==> src/rtl/clken_nco_pkg.sv <==
`default_nettype none
// ============================================================================
// Module      : clken_pkg
// Description : Shared defaults, channel-index width helper and test constants
//               for the clock-enable NCO.
// Revision    : 1.0 - initial release
// ============================================================================
package clken_pkg;

    localparam int c_DEF_NCH   = 4;
    localparam int c_DEF_ACC_W = 24;

    // Increments used by the verification scenarios (ACC_W = 8).
    localparam int c_TEST_INC_QUARTER = 64;
    localparam int c_TEST_INC_SLOW    = 32;
    localparam int c_TEST_INC_HALF    = 128;
    localparam int c_TEST_INC_3       = 3;
    localparam int c_TEST_INC_5       = 5;
    localparam int c_TEST_INC_MAX     = 255;

    // Channel index width; a single channel still needs one select bit.
    function automatic int ch_idx_w(input int n);
        return (n <= 1) ? 1 : $clog2(n);
    endfunction

endpackage
`default_nettype wire

==> src/rtl/clken_nco_if.sv <==
`default_nettype none
// ============================================================================
// Module      : clken_nco_if
// Description : Configuration command handshake between host and NCO bank.
// Revision    : 1.0 - initial release
// ============================================================================
interface clken_nco_if #(
    parameter int CH_W  = 2,
    parameter int ACC_W = 24
);
    logic             cfg_valid;
    logic             cfg_ready;
    logic             cfg_sync;
    logic [CH_W-1:0]  cfg_ch;
    logic [ACC_W-1:0] cfg_inc;

    modport master (output cfg_valid, cfg_sync, cfg_ch, cfg_inc, input cfg_ready);
    modport slave  (input cfg_valid, cfg_sync, cfg_ch, cfg_inc, output cfg_ready);
endinterface
`default_nettype wire

==> src/rtl/clken_nco_ch.sv <==
`default_nettype none
// ============================================================================
// Module      : clken_nco_ch
// Description : One NCO channel: accumulator, active and pending increment,
//               carry-driven registered clock-enable pulse.
// Revision    : 1.0 - initial release
// ============================================================================
module clken_nco_ch #(
    parameter int ACC_W = 24
) (
    input  wire logic             clock,
    input  wire logic             resetn,
    input  wire logic             i_sync,
    input  wire logic             i_wr,
    input  wire logic [ACC_W-1:0] i_wr_inc,
    output logic                  o_en,
    output logic                  o_pend
);

    logic [ACC_W-1:0] r_acc;
    logic [ACC_W-1:0] r_inc;
    logic [ACC_W-1:0] r_pnd_val;
    logic             r_pend;
    logic             r_en;

    logic [ACC_W:0]   w_sum;
    logic             w_carry;
    logic             w_apply;

    assign w_sum   = {1'b0, r_acc} + {1'b0, r_inc};
    assign w_carry = w_sum[ACC_W];
    // Swap the increment only at a wrap so no pulse interval is ever shortened;
    // a stopped channel has no wrap to wait for.
    assign w_apply = r_pend & (w_carry | (r_inc == '0));

    always_ff @(posedge clock) begin
        if (!resetn) begin
            r_acc     <= '0;
            r_inc     <= '0;
            r_pnd_val <= '0;
            r_pend    <= 1'b0;
            r_en      <= 1'b0;
        end else if (i_sync) begin
            r_acc  <= '0;
            r_en   <= 1'b0;
            r_pend <= 1'b0;
            if (r_pend) begin
                r_inc <= r_pnd_val;
            end
        end else begin
            r_acc <= w_sum[ACC_W-1:0];
            r_en  <= w_carry;
            if (w_apply) begin
                r_inc  <= r_pnd_val;
                r_pend <= 1'b0;
            end
            if (i_wr) begin
                r_pnd_val <= i_wr_inc;
                r_pend    <= 1'b1;
            end
        end
    end

    assign o_en   = r_en;
    assign o_pend = r_pend;

endmodule
`default_nettype wire

==> src/rtl/clken_nco.sv <==
`default_nettype none
// ============================================================================
// Module      : clken_nco
// Description : Bank of NCH clock-enable NCOs with a shared config handshake.
// Revision    : 1.0 - initial release
// ============================================================================
module clken_nco
    import clken_pkg::*;
#(
    parameter int NCH   = c_DEF_NCH,
    parameter int ACC_W = c_DEF_ACC_W,
    parameter int CH_W  = ch_idx_w(NCH)
) (
    input  wire logic     clock,
    input  wire logic     resetn,
    clken_nco_if.slave    cfg,
    output logic [NCH-1:0] en_out,
    output logic [NCH-1:0] pend
);

    logic           w_hs;
    logic           w_pend_sel;
    logic [NCH-1:0] w_wr;

    // Out-of-range channels select nothing, so they read as not pending.
    always_comb begin
        w_pend_sel = 1'b0;
        for (int i = 0; i < NCH; i++) begin
            if (cfg.cfg_ch == CH_W'(i)) begin
                w_pend_sel = pend[i];
            end
        end
    end

    assign cfg.cfg_ready = cfg.cfg_sync | ~w_pend_sel;
    assign w_hs          = cfg.cfg_valid & cfg.cfg_ready;

    generate
        for (genvar g = 0; g < NCH; g++) begin : g_ch
            assign w_wr[g] = w_hs & ~cfg.cfg_sync & (cfg.cfg_ch == CH_W'(g));

            clken_nco_ch #(
                .ACC_W (ACC_W)
            ) u_ch (
                .clock    (clock),
                .resetn   (resetn),
                .i_sync   (w_hs & cfg.cfg_sync),
                .i_wr     (w_wr[g]),
                .i_wr_inc (cfg.cfg_inc),
                .o_en     (en_out[g]),
                .o_pend   (pend[g])
            );
        end
    endgenerate

endmodule
`default_nettype wire

==> src/flat_wrapper.sv <==
// flat-port wrapper written by rule: the top's interface ports become plain ports
module clken_nco_flat import clken_pkg::*;
#(
    parameter int NCH   = c_DEF_NCH,
    parameter int ACC_W = c_DEF_ACC_W,
    parameter int CH_W  = ch_idx_w(NCH)
)
  (clock, resetn, en_out, pend, cfg_cfg_valid, cfg_cfg_sync, cfg_cfg_ch, cfg_cfg_inc, cfg_cfg_ready);
  clken_nco_if #(.CH_W(CH_W), .ACC_W(ACC_W)) cfg_i ();
  input  wire logic clock;
  input  wire logic resetn;
  output logic [NCH-1:0] en_out;
  output logic [NCH-1:0] pend;
  input wire logic [$bits(cfg_i.cfg_valid)-1:0] cfg_cfg_valid;
  input wire logic [$bits(cfg_i.cfg_sync)-1:0] cfg_cfg_sync;
  input wire logic [$bits(cfg_i.cfg_ch)-1:0] cfg_cfg_ch;
  input wire logic [$bits(cfg_i.cfg_inc)-1:0] cfg_cfg_inc;
  output wire logic [$bits(cfg_i.cfg_ready)-1:0] cfg_cfg_ready;
  assign cfg_i.cfg_valid = cfg_cfg_valid;
  assign cfg_i.cfg_sync = cfg_cfg_sync;
  assign cfg_i.cfg_ch = cfg_cfg_ch;
  assign cfg_i.cfg_inc = cfg_cfg_inc;
  assign cfg_cfg_ready = cfg_i.cfg_ready;
  clken_nco #(.NCH(NCH), .ACC_W(ACC_W), .CH_W(CH_W)) u_core (.clock(clock), .resetn(resetn), .cfg(cfg_i), .en_out(en_out), .pend(pend));
endmodule
==> config.mk <==
export PLATFORM = ihp-sg13g2
export DESIGN_NAME = clken_nco_flat
export DESIGN_NICKNAME = d
export VERILOG_FILES = /design/src/rtl/clken_nco_pkg.sv /design/src/rtl/clken_nco_if.sv /design/src/rtl/clken_nco_ch.sv /design/src/rtl/clken_nco.sv /design/src/flat_wrapper.sv
export SDC_FILE = /design/constraint.sdc
export NUM_CORES = 1
export LEC_CHECK = 0
export BUFFER_PORTS_ARGS = -buffer_cell sg13g2_buf_4
export CAP_MARGIN = 20
export CORE_MARGIN = 22
export CORE_UTILIZATION = 63
export CTS_CLUSTER_SIZE = 8
export DETAILED_ROUTE_END_ITERATION = 10
export PLACE_DENSITY = 0.79
export SLEW_MARGIN = 5
export SYNTH_ARGS = -nofsm -noshare
export SYNTH_HDL_FRONTEND = slang
export SYNTH_HIERARCHICAL = 1
export SYNTH_SLANG_ARGS = --single-unit
export TNS_END_PERCENT = 5
==> constraint.sdc <==
create_clock -name clock -period 1.9 [get_ports clock]
set_input_delay 0.38 -clock clock [delete_from_list [all_inputs] [get_ports clock]]
set_output_delay 0.38 -clock clock [all_outputs]
set_load 0.05 [all_outputs]
---- Yosys cells after proc, flatten, opt, wreduce, memory -nomap -nowiden ----
Index checks and enable logic that the tools add are counted.
storage, ports and cells
  flip-flop bits (word level) ............. 296
  output and inout port bits .............. 9
  logic and storage cells ................. 97
operators by class
  add/sub/neg operators ................... 4
  equal/unequal tests ..................... 7
  mux-type cells .......................... 24
  bitwise operators ....................... 20
  reduce and logical (&&, ||, !) cells .... 22
operators with widths
  operator              count
  $mux W24              12
  $add A24 B24 Y25      4
  $logic_not A24 Y1     4
  $reduce_and A2 Y1     8
  $reduce_bool A2 Y1    8
  $mux W1               12
  $and A1 B1 Y1         11
  $ne A2 B2 Y1 const B  3
  $or A1 B1 Y1          5
  $eq A2 B2 Y1 const B  2
  $not A1 Y1            4
  $eq A2 B1 Y1 const B  1
  $logic_not A2 Y1      1
  $ne A2 B1 Y1 const B  1
  $reduce_or A2 Y1      1

---- Longest topological paths before layout ----
Gate-level depths: netlist (run 1).
  depth in word-level cells ............... 11
  gate-level depth with buffers ........... 14

---- Cells and area by module ----
Netlist (run 1), hierarchy kept.
modules (own cells, without submodules)
  module                                  instances  cells an instance  area an instance (µm²)
  clken_nco_ch (u_core.g_ch[0].u_ch ...)  3          496                7926.8
  clken_nco_ch (u_core.g_ch[3].u_ch)      1          459                7776.3
  clken_nco                               1          10                 128.8

---- Least setup slack after synthesis (run 1) ----
Ideal clock, no wire load.
  path type ............................... flip-flop to flip-flop
  start ................................... reg u_core.g_ch[0].u_ch.r_inc[1]
  end ..................................... reg u_core.g_ch[0].u_ch.r_inc[19]
  setup time .............................. 127 ps
  data arrival time ....................... 1507 ps
  required time ........................... 1773 ps
  path slack .............................. 266 ps
  stages on the path, launching flop included .. 12
  buffers on the path ..................... 2
  path through ............................ dfrbpq_1 a22oi_1 nor3_1 a221oi_1 a21o_2 o21ai_1 o21ai_1 a221oi_1 buf_4 buf_4 nand3_1 o21ai_1
between the ends
  longest elaborated chain between the ends .. 5
  elaborated cells between the ends (all ways) .. 6
  classes of those cells .................. 1 x add/sub; 2 x bitwise; 3 x reduce/logical
ends and longest elaborated chain
  what                                                          RTL line                                text
  start: declaration                                            clken_nco_ch.sv:21                      logic [ACC_W-1:0] r_inc;
  start signal: assignment                                      clken_nco_ch.sv:48                      r_inc <= r_pnd_val;
  start signal: assignment                                      clken_nco_ch.sv:54                      r_inc <= r_pnd_val;
  $add A24 B24 Y25 / $logic_not A24 Y1 (equally long branches)  clken_nco_ch.sv:30, clken_nco_ch.sv:34
  $or A1 B1 Y1 *                                                clken_nco_ch.sv:34                      assign w_apply = r_pend & (w_carry | (r_inc == '0));
  $and A1 B1 Y1 *                                               clken_nco_ch.sv:34
  $reduce_bool A2 Y1 (no line) *                                -
  $reduce_and A2 Y1 (no line) *                                 -
Mark *: on every way between the ends. The rest lies on a longest branch, timed or not.
A chain may end at the register's enable or synchronous reset.

---- Worst setup path in the final report (run 1) ----
  start ................................... reg u_core.g_ch[2].u_ch.r_acc[1]
  end ..................................... reg u_core.g_ch[2].u_ch.r_acc[2]
between the ends
  longest elaborated chain between the ends .. 1
ends and longest elaborated chain
  what                      RTL line            text
  start: declaration        clken_nco_ch.sv:20  logic [ACC_W-1:0] r_acc;
  start signal: assignment  clken_nco_ch.sv:51  r_acc <= w_sum[ACC_W-1:0];
  $add A24 B24 Y25          clken_nco_ch.sv:30  assign w_sum = {1'b0, r_acc} + {1'b0, r_inc};
Every way passes these cells.

==> metrics.md, run 1 <==
| Metric | Value |
|---|---|
| Peak supply drop | 6.97 mV |
| Avg WL per Cell | 24.2 um |
| Max Clk Rate | 0.509 GHz |
| Fillcell total | 2,148 |
| Share of layout cells above drive strength 1 | 8.37% |
| Area of the core | 50,000 um2 |
| Metal3 wire len | 23.5 mm |
| Gr ovfl total | 0 |
| Vias | 14,777 |
| Worst rel slew slack | 84.1% |
| DR iter-0 viols | 919 |
| Worst Setup End Kind | register |
| Post-DP HPWL | 44.0 mm |
| Syn avg cell area | 16.2 um2 |
| Post-Place Cell Area | 34,200 um2 |
| First-pass DRT Iterations | 5 |
| Setup Total Neg Slack | -0.0697 ns |
| Die footprint | 72,000 um2 |
| Setup Skew | 0.0103 ns |
| Design area | 37,200 um2 |
| Vias in the first global route | 13,976 |
| Placer Congestion | 0.501 |
| CP Class | register to register |
| I/O Buffers | 38 |
| Sink Count | 296 |
| DP Worst Slack | -0.109 ns |
| Hold Vio Cnt, Final | 0 |
| RSZ-0062 raised after global routing | yes |
| Area Overhead vs Synth | 17.5% |
| Tap cell count | 0 |
| Highest routed layer | Metal5 |
| Maximum number of pins on one net before global-route repair | 9 |
| Post-Syn Area | 31,700 um2 |
| IO Pins | 39 |
| Wl on Metal2 | 31.7 mm |
| Final WS setup | -0.0643 ns |
| Site Rows | 59 |
| Fin nets | 2,465 |
| CTS root buffer | buf_8 |
| Max-Cap Viols | 0 |
| Critical Path Fanout Max | 3 |
| Lkg Pwr | 1040 nW |
| Antenna cells | 0 |
| ANT nets after route | 0 |
| Max-fanout violation count | 0 |
| Sequential cell area | 14,500 um2 |
| R2R Setup Slk | -0.06 ns |
| Area of the multi-input gates | 15,200 um2 |
| Die Y | 268 um |
| Final setup fails | 2 |
| Crit path launch type | register |
| Cells after synthesis | 1,957 |
| Run status | finished, violations left |
| Worst path arrival time | 2.14 ns |
| WL final | 59.0 mm |
| Yosys reg bits | 296 |
| Fin crit period | 1.96 ns |
| Total CTS buffers | 46 |
| Slew @ Worst Pin | 0.398 ns |
| Initial antenna violation count | 0 |
| Die width | 268 um |
| Max Slew Vio Count | 0 |
| Seq/Total Area, Yosys | 45.8% |
| Metal4 wire len | 3.85 mm |
| Required time worst endpoint | 2.08 ns |
| Gr usage total | 10.3% |
| H-tree depth | 3 |
| Violated checks | setup timing |
| Pwr Total | 14.1 mW |
| Vias per cell | 6.07 |
| CTS tree | done |
| Reg clk slew, reported paths | 0.03 ns |
| Remaining DRCs | 0 |
| Clock Latency Late Sink | 0.31 ns |
| First-pass GRT wire length | 90.3 mm |
| Synth Warn # | 8 |
| PD cells | 380 nW/um2 |
| Min-delay worst type | input port to register |
| Initial core utilization | 63.4% |
| Final period util | 103% |
| Distinct cells, synth | 39 |
| Worst-case clock buffer depth | 3 |
synth_stat cells:
cell      instances  area share, %
dfrbpq_1        296             46
and2_1          169            4.8
o21ai_1         168            4.8
nor2_1          164            3.8
nand2_1         155            3.6
mux2_1          121            6.9
nand3_1         108            3.1
xnor2_1         108            4.9
a21oi_1         103            2.9
buf_1            96            2.2
inv_1            54           0.93
xor2_1           53            2.4
nor3_1           40            1.1
or2_1            38            1.1
buf_2            33           0.94
a22oi_1          32            1.1
nor4_1           32            1.1
a21o_1           29            1.2
a221oi_1         27            1.2
nand4_1          22           0.76
nand2b_1         19           0.54
buf_4            18           0.82
nor2b_1          14           0.40
and4_1            9           0.41
buf_16            9            1.3
or3_1             9           0.36
and3_1            4           0.16
nor2_2            4           0.14
tiehi             4          0.092
a21o_2            3           0.14
buf_8             3           0.22
nor4_2            3           0.21
or4_1             3           0.14
nand2_2           2          0.069
a21oi_2           1          0.046
mux4_1            1           0.12
nand2b_2          1          0.046
nand3b_1          1          0.040
or2_2             1          0.034
worst paths after layout:
kind	from	end	cells past startpoint
setup reg to reg	u_core/g_ch[2].u_ch/r_acc[1]$_SDFF_PP0_	u_core/g_ch[2].u_ch/r_acc[2]$_SDFF_PP0_	22
setup / recovery	u_core/g_ch[2].u_ch/r_acc[1]$_SDFF_PP0_	u_core/g_ch[2].u_ch/r_acc[2]$_SDFF_PP0_	22
hold reg to reg	u_core/g_ch[1].u_ch/r_pnd_val[4]$_SDFFE_PN0P_	u_core/g_ch[1].u_ch/r_inc[4]$_SDFFE_PN0P_	2
hold / removal	resetn	u_core/g_ch[2].u_ch/r_pnd_val[6]$_SDFFE_PN0P_	2
timing repair:
item                                    4_1_cts  5_1_grt
setup buffers                                 6       58
endpoints found under the setup margin       61      108
pin swaps                                    18       85
gates resized for setup                      12       81
hold buffers                                  0        0
cell families after synthesis:
kind of cell / count (synthesis) / share of synthesized area [%]
compound gates: 363 / 11.4
xor+xnor: 161 / 7.38
buf+inv: 213 / 6.41
flops: 296 / 45.8
mux: 122 / 7.05
other cells: 4 / 0.0916
simple gates: 798 / 21.9
area by class of cell:
class | instances | area share, %
multi-input combinational | 1444 | 40.9
sequential | 296 | 39.1
timing repair buffer | 297 | 8.02
tie | 296 | 5.77
clock buffer | 49 | 5.44
inverter | 54 | 0.789
cells in the final DEF (no fill, tap or decap), types with 14 or more instances in the layout:
cell type / instances
a21o_1: 29
a21oi_1: 99
a221oi_1: 27
a22oi_1: 32
and2_1: 169
buf_1: 201
buf_16: 42
buf_2: 22
buf_4: 51
buf_8: 30
dfrbpq_1: 270
dfrbpq_2: 26
inv_1: 54
mux2_1: 121
nand2_1: 154
nand2b_1: 18
nand3_1: 108
nand4_1: 22
nor2_1: 161
nor2b_1: 14
nor3_1: 32
nor4_1: 31
o21ai_1: 168
or2_1: 38
tiehi: 296
xnor2_1: 108
xor2_1: 53
state kept, by name, indices dropped and copies added, names as in the netlist:
name and count:
u_core/g_ch.u_ch/r_inc 96, u_core/g_ch.u_ch/r_acc 96, u_core/g_ch.u_ch/r_pnd_val 96, u_core/g_ch.u_ch/o_pend 4, u_core/g_ch.u_ch/o_en 4
power by group:
| group | switching, mW | total [mW] | internal [mW] |
|---|---|---|---|
| combinational | 0.262 | 0.409 | 0.146 |
| sequential | 0.0170 | 8.51 | 8.49 |
| clock | 1.83 | 5.22 | 3.40 |
| total | 2.11 | 14.1 | 12.0 |
critical path: stages (launching register included):
cell	delay (ns)
dfrbpq_2	0.19
a22oi_1	0.16
buf_1	0.11
buf_1	0.06
buf_1	0.07
buf_1	0.07
buf_1	0.07
buf_1	0.07
buf_1	0.08
buf_1	0.08
buf_1	0.08
buf_1	0.07
buf_1	0.07
buf_1	0.08
buf_1	0.07
buf_1	0.07
buf_1	0.06
buf_1	0.06
buf_1	0.06
buf_1	0.07
nor2_2	0.03
xnor2_1	0.10
nor2_1	0.06
routing by layer:
metal / track usage (%) / vias to the layer above
Metal5: 0 / -
Metal4: 0.504 / 6
Metal3: 14.8 / 583
Metal2: 27.3 / 6621
Metal1: - / 7567
metrics by stage:
stage | util, % | hold WS (ns) | cells
2_1_floorplan | - | 0.266 | 2249
3_3_place_gp | 68.5 | 0.276 | 2323
3_5_place_dp | 68.5 | 0.278 | 2323
4_1_cts | 72.7 | 0.254 | 2378
5_1_grt | 74.5 | 0.242 | 2436
6_report | 74.5 | 0.273 | 2436
Power figures use the tool's default switching activity.
==> run 2, diff against run 1 <==
--- a/config.mk
+++ b/config.mk
@@ -5,13 +5,14 @@
 export SDC_FILE = /design/constraint.sdc
 export NUM_CORES = 1
 export LEC_CHECK = 0
+export ABC_AREA = 1
 export BUFFER_PORTS_ARGS = -buffer_cell sg13g2_buf_4
 export CAP_MARGIN = 20
 export CORE_MARGIN = 22
-export CORE_UTILIZATION = 63
+export CORE_UTILIZATION = 62
 export CTS_CLUSTER_SIZE = 8
 export DETAILED_ROUTE_END_ITERATION = 10
-export PLACE_DENSITY = 0.79
+export PLACE_DENSITY = 0.78
 export SLEW_MARGIN = 5
 export SYNTH_ARGS = -nofsm -noshare
 export SYNTH_HDL_FRONTEND = slang
==> metrics.md, run 2 <==
| Metric | Value |
|---|---|
| Min-delay worst type | input port to register (unchanged) |
| Area Overhead vs Synth | 24.1% (was 17.5%) |
| Pint | 12.5 mW (was 12.0 mW) |
| Gr usage total | 10.6% (was 10.3%) |
| Main combinational cell family by area after synthesis | simple AND/OR/NAND/NOR gates (unchanged) |
| Yosys reg bits | 296 (unchanged) |
| Required time worst endpoint | 2.08 ns (about the same) |
| WP buf/inv | 29 (was 18) |
| Die width | 267 um (was 268 um) |
| Peak supply drop | 10.3 mV (was 6.97 mV) |
| Reg2Reg Launch Point | u_core/g_ch[3].u_ch/r_acc[0]$_SDFF_PP0_ (was u_core/g_ch[2].u_ch/r_acc[1]$_SDFF_PP0_) |
| Crit path depth | 33 (was 22) |
| Final cell utilization of the core | 78.2% (was 74.5%) |
| WL final | 59.4 mm (was 59.0 mm) |
| Initial antenna violation count | 0 (unchanged) |
| Top cell by count, worst path | buf_1 (unchanged) |
| Metal4 wire len | 3.25 mm (was 3.85 mm) |
| Simple-gate share of the synthesized area | 31.1% (was 21.9%) |
| CTS hold repair buffers | 0 (unchanged) |
| Post-Place Cell Area | 35,100 um2 (was 34,200 um2) |
| Max-fanout violation count | 0 (unchanged) |
| Clock Latency Late Sink | 0.31 ns (about the same) |
| ANT nets after route | 0 (unchanged) |
| Maximum number of pins on one net before global-route repair | 9 (unchanged) |
| Post-DP HPWL | 43.6 mm (was 44.0 mm) |
| H-tree depth | 3 (unchanged) |
| Vias | 15,803 (was 14,777) |
| Lkg Pwr | 898 nW (was 1040 nW) |
| Most common cell after layout, fill and taps aside | inv_1 (was tiehi) |
| Setup Total Neg Slack | -47.07 ns (was -0.0697 ns) |
| Fin nets | 2,985 (was 2,465) |
| Wl on Metal2 | 32.8 mm (was 31.7 mm) |
| Slew @ Worst Pin | 0.273 ns (was 0.398 ns) |
| RSZ-0062 raised after global routing | yes (unchanged) |
| Syn avg cell area | 13.7 um2 (was 16.2 um2) |
| Run status | finished, violations left (unchanged) |
| Worst-case clock buffer depth | 3 (unchanged) |
| Sequential Power Share | 57.8% (was 60.2%) |
| Total CTS buffers | 46 (unchanged) |
| Crit path launch type | register (unchanged) |
| Worst path arrival time | 2.94 ns (was 2.14 ns) |
| XOR/XNOR Fraction of Synth Area | 1.18% (was 7.38%) |
| Metal3 wire len | 23.3 mm (was 23.5 mm) |
| Highest-delay cell along the critical path | dfrbpq_2 (unchanged) |
| Fillcell total | 2,139 (was 2,148) |
| First-pass GRT wire length | 93.1 mm (was 90.3 mm) |
| Leading register cell type out of synthesis | dfrbpq_1 (unchanged) |
| DR iter-0 viols | 891 (was 919) |
| Vias in the first global route | 15,115 (was 13,976) |
| Design area | 38,100 um2 (was 37,200 um2) |
| Avg WL per Cell | 20.1 um (was 24.2 um) |
| Die footprint | 71,100 um2 (was 72,000 um2) |
| CP Class | register to register (unchanged) |
| DP Worst Slack | -0.438 ns (was -0.109 ns) |
| Crit path from | u_core/g_ch[3].u_ch/r_acc[0]$_SDFF_PP0_ (was u_core/g_ch[2].u_ch/r_acc[1]$_SDFF_PP0_) |
| Setup Skew | 0.0126 ns (was 0.0103 ns) |
| First-pass DRT Iterations | 5 (unchanged) |
| Post-synth top cells | inv_1 (390), nand2_1 (360), dfrbpq_1 (296) (was dfrbpq_1 (296), and2_1 (169), o21ai_1 (168)) |
| Post-synthesis compound-gate area fraction | 10.1% (was 11.4%) |
| Logic pwr share | 7.6% (was 2.9%) |
| Vias per cell | 5.35 (was 6.07) |
| HP Start | cfg_cfg_inc[20] (was resetn) |
| Antenna cells | 0 (unchanged) |
| Synth Warn # | 8 (unchanged) |
| Max Clk Rate | 0.363 GHz (was 0.509 GHz) |
| Reg clk slew, reported paths | 0.03 ns (about the same) |
| Synth area leaders | dfrbpq_1 (47%), nand2_1 (8.5%), inv_1 (6.9%) (was dfrbpq_1 (46%), mux2_1 (6.9%), xnor2_1 (4.9%)) |
| Site Rows | 58 (was 59) |
| Post-synthesis mux area share | 0% (was 7.05%) |
| Sink Count | 296 (unchanged) |
| Most repeated cell in the gate-level netlist after synthesis | inv_1 (was dfrbpq_1) |
| Gr ovfl total | 0 (unchanged) |
| Critical Path Max Stage Delay | 0.19 ns (about the same) |
| Max-Cap Viols | 0 (unchanged) |
| Critical Path Fanout Max | 2 (was 3) |
| P_sw | 2.56 mW (was 2.11 mW) |
| Share of layout cells above drive strength 1 | 14.5% (was 8.37%) |
| IO Pins | 39 (unchanged) |
| PD cells | 396 nW/um2 (was 380 nW/um2) |
| Placer Congestion | 0.489 (was 0.501) |
| Final setup fails | 131 (was 2) |
| Initial core utilization | 63.0% (was 63.4%) |
| Die Y | 267 um (was 268 um) |
| Yosys top cell area share | 47.2% (was 45.8%) |
| Clk network pwr share | 34.7% (was 36.9%) |
| CTS root buffer | buf_8 (unchanged) |
| Max Slew Vio Count | 0 (unchanged) |
| Reg2reg path depth | 33 (was 22) |
| Hold Vio Cnt, Final | 0 (unchanged) |
| Final WS setup | -0.858 ns (was -0.0643 ns) |
| Final period util | 145% (was 103%) |
| Post-Syn Area | 30,700 um2 (was 31,700 um2) |
| Worst rel slew slack | 89.1% (was 84.1%) |
| Violated checks | setup timing (unchanged) |
| Remaining DRCs | 0 (unchanged) |
| Worst Setup End Kind | register (unchanged) |
| Regs by FF count | u_core/g_ch.u_ch/r_acc x96, u_core/g_ch.u_ch/r_inc x96, u_core/g_ch.u_ch/r_pnd_val x96 (unchanged) |
| Area of the core | 48,700 um2 (was 50,000 um2) |
| CTS tree | done (unchanged) |
| Distinct cells, synth | 30 (was 39) |
| I/O Buffers | 38 (unchanged) |
| Area leader, netlist | dfrbpq_1 (unchanged) |
| Switching Share | 17.0% (was 14.9%) |
| Cells after synthesis | 2,244 (was 1,957) |
| Commonest cells after routing, fill and taps aside | inv_1 (390), buf_1 (362), nand2_1 (330), tiehi (296), dfrbpq_1 (284) (was tiehi (296), dfrbpq_1 (270), buf_1 (201), and2_1 (169), o21ai_1 (168)) |
| Fin crit period | 2.76 ns (was 1.96 ns) |
| Seq/Total Area, Yosys | 47.2% (was 45.8%) |
| Min-Delay Path Depth | 3 (was 2) |
| Tap cell count | 0 (unchanged) |
| Worst path top cell family by delay | buffers and inverters (unchanged) |
[run 2: cell types whose count changed after synthesis, sizes merged, moves of 27 or more]
cell,before,now
xor2,53,13
nand2,157,431
a22oi,32,0
buf,159,87
nand3,108,159
nor2b,14,55
nor2,168,302
mux2,121,0
o21ai,168,140
xnor2,108,12
and2,169,20
a221oi,27,0
inv,54,392
a21oi,104,192
[run 2: cell families after synthesis]
logic type,count (synthesis)
other,4
AND/OR/NAND/NOR,1101
buffers and inverters,479
XOR/XNOR,25
AO/OA/AOI/OAI,339
flip-flops,296
[run 2: layout make-up]
cell class                 count  area, um2  area share (%)
inverter                     392       2140            5.61
timing repair buffer         458       4070            10.7
sequential                   296      14500            38.1
multi-input combinational   1465      13200            34.6
clock buffer                  49       2030            5.32
tie                          296       2150            5.64
[run 2: path summary, 6_finish.rpt]
kind,endpoint,slack [ns]
setup / recovery,u_core/g_ch[3].u_ch/r_acc[2]$_SDFF_PP0_,-0.86
hold / removal,u_core/g_ch[3].u_ch/r_pnd_val[20]$_SDFFE_PN0P_,0.27
setup reg to reg,u_core/g_ch[3].u_ch/r_acc[2]$_SDFF_PP0_,-0.86
hold reg to reg,u_core/g_ch[0].u_ch/r_pnd_val[13]$_SDFFE_PN0P_,0.33
[run 2: what timing repair did]
item	in CTS	in global routing
setup endpoints to repair	128	144
resized for setup	23	53
pin swaps	39	19
setup buffers	58	34
[run 2: metrics by stage]
step,std cells,total power [mW],hold WS (ns)
floorplan,2536,9.45,0.294
global placement,2821,9.76,0.320
detailed placement,2821,9.80,0.321
global route,2956,15.4,0.238
finish,2956,15.1,0.268
CTS,2928,15.0,0.242
[run 2: tightest hold or removal path, delay by kind of cell]
family | cells | cell delay (ns)
compound gates | 1 | 0.05
buf+inv | 2 | 0.10
[run 2: metal layers]
layer	part of all wire (%)	up-vias	global-route usage, %
Metal1	-	8330	-
Metal2	55	6951	28.1
Metal3	39	522	15.2
Metal4	5.5	0	0.543
Metal5	0	-	0
[run 2: power groups by stage]
stage / clock network, mW / registers (mW) / logic, mW
after floorplan: 0 / 8.76 / 0.685
after global placement: 0 / 8.78 / 0.983
after detailed placement: 0 / 8.79 / 1.01
after CTS: 5.25 / 8.72 / 1.05
after global routing: 5.46 / 8.73 / 1.25
final: 5.23 / 8.72 / 1.14
==> run 3, diff against run 2 <==
--- a/config.mk
+++ b/config.mk
@@ -9,10 +9,11 @@
 export BUFFER_PORTS_ARGS = -buffer_cell sg13g2_buf_4
 export CAP_MARGIN = 20
 export CORE_MARGIN = 22
-export CORE_UTILIZATION = 62
+export CORE_UTILIZATION = 64
+export CTS_BUF_LIST = sg13g2_buf_4 sg13g2_buf_8
 export CTS_CLUSTER_SIZE = 8
 export DETAILED_ROUTE_END_ITERATION = 10
-export PLACE_DENSITY = 0.78
+export PLACE_DENSITY = 0.8
 export SLEW_MARGIN = 5
 export SYNTH_ARGS = -nofsm -noshare
 export SYNTH_HDL_FRONTEND = slang
==> metrics.md, run 3 (synthesis results as in run 2) <==
| Metric | Value |
|---|---|
| Metal4 wire len | 3.46 mm (was 3.25 mm) |
| Final cell utilization of the core | 78.7% (was 78.2%) |
| First-pass GRT wire length | 92.5 mm (was 93.1 mm) |
| Fin nets | 2,961 (was 2,985) |
| Total CTS buffers | 46 (unchanged) |
| Gr ovfl total | 0 (unchanged) |
| Worst Setup End Kind | register (unchanged) |
| HP Start | cfg_cfg_inc[22] (was cfg_cfg_inc[20]) |
| ANT nets after route | 0 (unchanged) |
| Worst path arrival time | 2.59 ns (was 2.94 ns) |
| Setup Skew | 0.0108 ns (was 0.0126 ns) |
| CTS root buffer | buf_8 (unchanged) |
| Reg2reg end | u_core/g_ch[1].u_ch/r_inc[19]$_SDFFE_PN0P_ (was u_core/g_ch[3].u_ch/r_acc[2]$_SDFF_PP0_) |
| Hold Vio Cnt, Final | 0 (unchanged) |
| IO Pins | 39 (unchanged) |
| I/O Buffers | 38 (unchanged) |
| Peak supply drop | 10.5 mV (was 10.3 mV) |
| Die footprint | 69,200 um2 (was 71,100 um2) |
| Die Y | 263 um (was 267 um) |
| Vias in the first global route | 15,041 (was 15,115) |
| Reg clk slew, reported paths | 0.03 ns (about the same) |
| DR iter-0 viols | 923 (was 891) |
| Post-DP HPWL | 43.6 mm (about the same) |
| Min-delay worst type | input port to register (unchanged) |
| Antenna cells | 0 (unchanged) |
| Area Overhead vs Synth | 20.9% (was 24.1%) |
| Tap cell count | 0 (unchanged) |
| Wl on Metal2 | 32.0 mm (was 32.8 mm) |
| Sink Count | 296 (unchanged) |
| Maximum number of pins on one net before global-route repair | 9 (unchanged) |
| Share of layout cells above drive strength 1 | 15.4% (was 14.5%) |
| PD cells | 357 nW/um2 (was 396 nW/um2) |
| Vias | 15,658 (was 15,803) |
| CTS hold repair buffers | 0 (unchanged) |
| Slew @ Worst Pin | 0.304 ns (was 0.273 ns) |
| Post-Place Cell Area | 35,100 um2 (about the same) |
| Final period util | 127% (was 145%) |
| R2R Setup Slk | -0.52 ns (was -0.86 ns) |
| DP Worst Slack | -0.456 ns (was -0.438 ns) |
| Regs by FF count | u_core/g_ch.u_ch/r_acc x96, u_core/g_ch.u_ch/r_inc x96, u_core/g_ch.u_ch/r_pnd_val x96 (unchanged) |
| Max-Cap Viols | 0 (unchanged) |
| First-pass DRT Iterations | 5 (unchanged) |
| Required time worst endpoint | 2.07 ns (was 2.08 ns) |
| CP Class | register to register (unchanged) |
| Initial core utilization | 65.1% (was 63.0%) |
| Site Rows | 57 (was 58) |
| Setup Total Neg Slack | -43.92 ns (was -47.07 ns) |
| Fin crit period | 2.42 ns (was 2.76 ns) |
| Worst rel slew slack | 87.9% (was 89.1%) |
| Metal3 wire len | 22.5 mm (was 23.3 mm) |
| Max Slew Vio Count | 0 (unchanged) |
| Hold Path End | u_core/g_ch[0].u_ch/r_pnd_val[22]$_SDFFE_PN0P_ (was u_core/g_ch[3].u_ch/r_pnd_val[20]$_SDFFE_PN0P_) |
| Fillcell total | 2,068 (was 2,139) |
| Design area | 37,100 um2 (was 38,100 um2) |
| Violated checks | setup timing (unchanged) |
| Max-fanout violation count | 0 (unchanged) |
| CTS tree | done (unchanged) |
| Die width | 263 um (was 267 um) |
| H-tree depth | 3 (unchanged) |
| WL final | 58.0 mm (was 59.4 mm) |
| Reg2reg path depth | 27 (was 33) |
| Max Clk Rate | 0.413 GHz (was 0.363 GHz) |
| Avg WL per Cell | 19.8 um (was 20.1 um) |
| Lkg Pwr | 842 nW (was 898 nW) |
| Gr usage total | 11.0% (was 10.6%) |
| Final WS setup | -0.519 ns (was -0.858 ns) |
| Final setup fails | 132 (was 131) |
| Crit path launch type | register (unchanged) |
| Commonest cells after routing, fill and taps aside | inv_1 (388), buf_1 (332), nand2_1 (311), tiehi (296), dfrbpq_1 (284) (was inv_1 (390), buf_1 (362), nand2_1 (330), tiehi (296), dfrbpq_1 (284)) |
| Min-Delay Path Depth | 3 (unchanged) |
| RSZ-0062 raised after global routing | yes (unchanged) |
| Remaining DRCs | 0 (unchanged) |
| Run status | finished, violations left (unchanged) |
| Placer Congestion | 0.483 (was 0.489) |
| Reg2Reg Launch Point | u_core/g_ch[1].u_ch/r_inc[0]$_SDFFE_PN0P_ (was u_core/g_ch[3].u_ch/r_acc[0]$_SDFF_PP0_) |
| Area of the core | 47,200 um2 (was 48,700 um2) |
| Worst-case clock buffer depth | 3 (unchanged) |
| Clock Latency Late Sink | 0.29 ns (was 0.31 ns) |
| Vias per cell | 5.34 (was 5.35) |
| Initial antenna violation count | 0 (unchanged) |
| Most common cell after layout, fill and taps aside | inv_1 (unchanged) |
| Critical Path Fanout Max | 8 (was 2) |
-- run 3: what timing repair did --
item / 4_1_cts / 5_1_grt
setup endpoints to repair: 131 / 147
gates resized for setup: 45 / 48
pin swaps: 32 / 19
endpoints found under the hold margin: 0 / 0
setup buffers: 73 / 21
-- run 3: cell type report --
class | instances | area (um2) | area share [%]
tie | 296 | 2150 | 5.79
sequential | 296 | 14500 | 39.1
clock buffer | 49 | 1160 | 3.11
multi-input combinational | 1465 | 13200 | 35.7
inverter | 392 | 2140 | 5.77
timing repair buffer | 434 | 3900 | 10.5
-- run 3: how the worst max path moves through the flow --
stage	from	cells past startpoint	slack [ns]	endpoint
floorplan	u_core/g_ch[0].u_ch/r_inc[0]$_SDFFE_PN0P_	28	-0.19	u_core/g_ch[0].u_ch/r_inc[12]$_SDFFE_PN0P_
global placement	u_core/g_ch[3].u_ch/r_acc[0]$_SDFF_PP0_	27	-0.37	u_core/g_ch[3].u_ch/r_inc[15]$_SDFFE_PN0P_
finish	u_core/g_ch[1].u_ch/r_inc[0]$_SDFFE_PN0P_	27	-0.52	u_core/g_ch[1].u_ch/r_inc[19]$_SDFFE_PN0P_
detailed placement	u_core/g_ch[3].u_ch/r_acc[0]$_SDFF_PP0_	27	-0.46	u_core/g_ch[3].u_ch/r_inc[12]$_SDFFE_PN0P_
global route	u_core/g_ch[1].u_ch/r_inc[0]$_SDFFE_PN0P_	27	-0.70	u_core/g_ch[1].u_ch/r_inc[19]$_SDFFE_PN0P_
CTS	u_core/g_ch[3].u_ch/r_inc[0]$_SDFFE_PN0P_	27	-0.39	u_core/g_ch[3].u_ch/r_inc[7]$_SDFFE_PN0P_
-- run 3: worst max-delay path, cell delays in order, from the launching register on --
cell and delay, ns:
dfrbpq_2 0.19, nand2_2 0.06, o21ai_1 0.19, nand2_2 0.11, nand2_2 0.05, nand2_2 0.05, nand2_2 0.04, nand2b_2 0.05
nand2_2 0.04, nand3_1 0.10, nand2_2 0.05, nand3_1 0.11, nand2_2 0.07, nand3_1 0.14, nand2b_2 0.06, nand3_1 0.11
nand2_2 0.06, nand2_2 0.05, nand2_2 0.04, nand4_1 0.12, nand2_1 0.07, nand2_2 0.06, nand3_1 0.06, buf_4 0.13
buf_8 0.09, nand3_1 0.10, nand2_2 0.06, nor2_2 0.03
-- run 3: power by group --
| part | internal (mW) | switching, mW |
|---|---|---|
| Clock | 1.90 | 1.54 |
| Combinational | 0.460 | 0.649 |
| Sequential | 8.63 | 0.0718 |
| Total | 11.0 | 2.26 |
-- run 3: stage by stage --
stage | power (mW) | std cells | hold WS (ns)
final | 13.3 | 2932 | 0.275
after global routing | 13.6 | 2932 | 0.248
after CTS | 13.2 | 2941 | 0.258
after detailed placement | 9.79 | 2819 | 0.321
after global placement | 9.76 | 2819 | 0.319
after floorplan | 9.45 | 2536 | 0.294
-- run 3: metal layers --
layer,GRT usage (%),part of all wire [%]
Metal5,0,0.045
Metal4,0.874,6.0
Metal3,15.6,39
Metal2,28.9,55
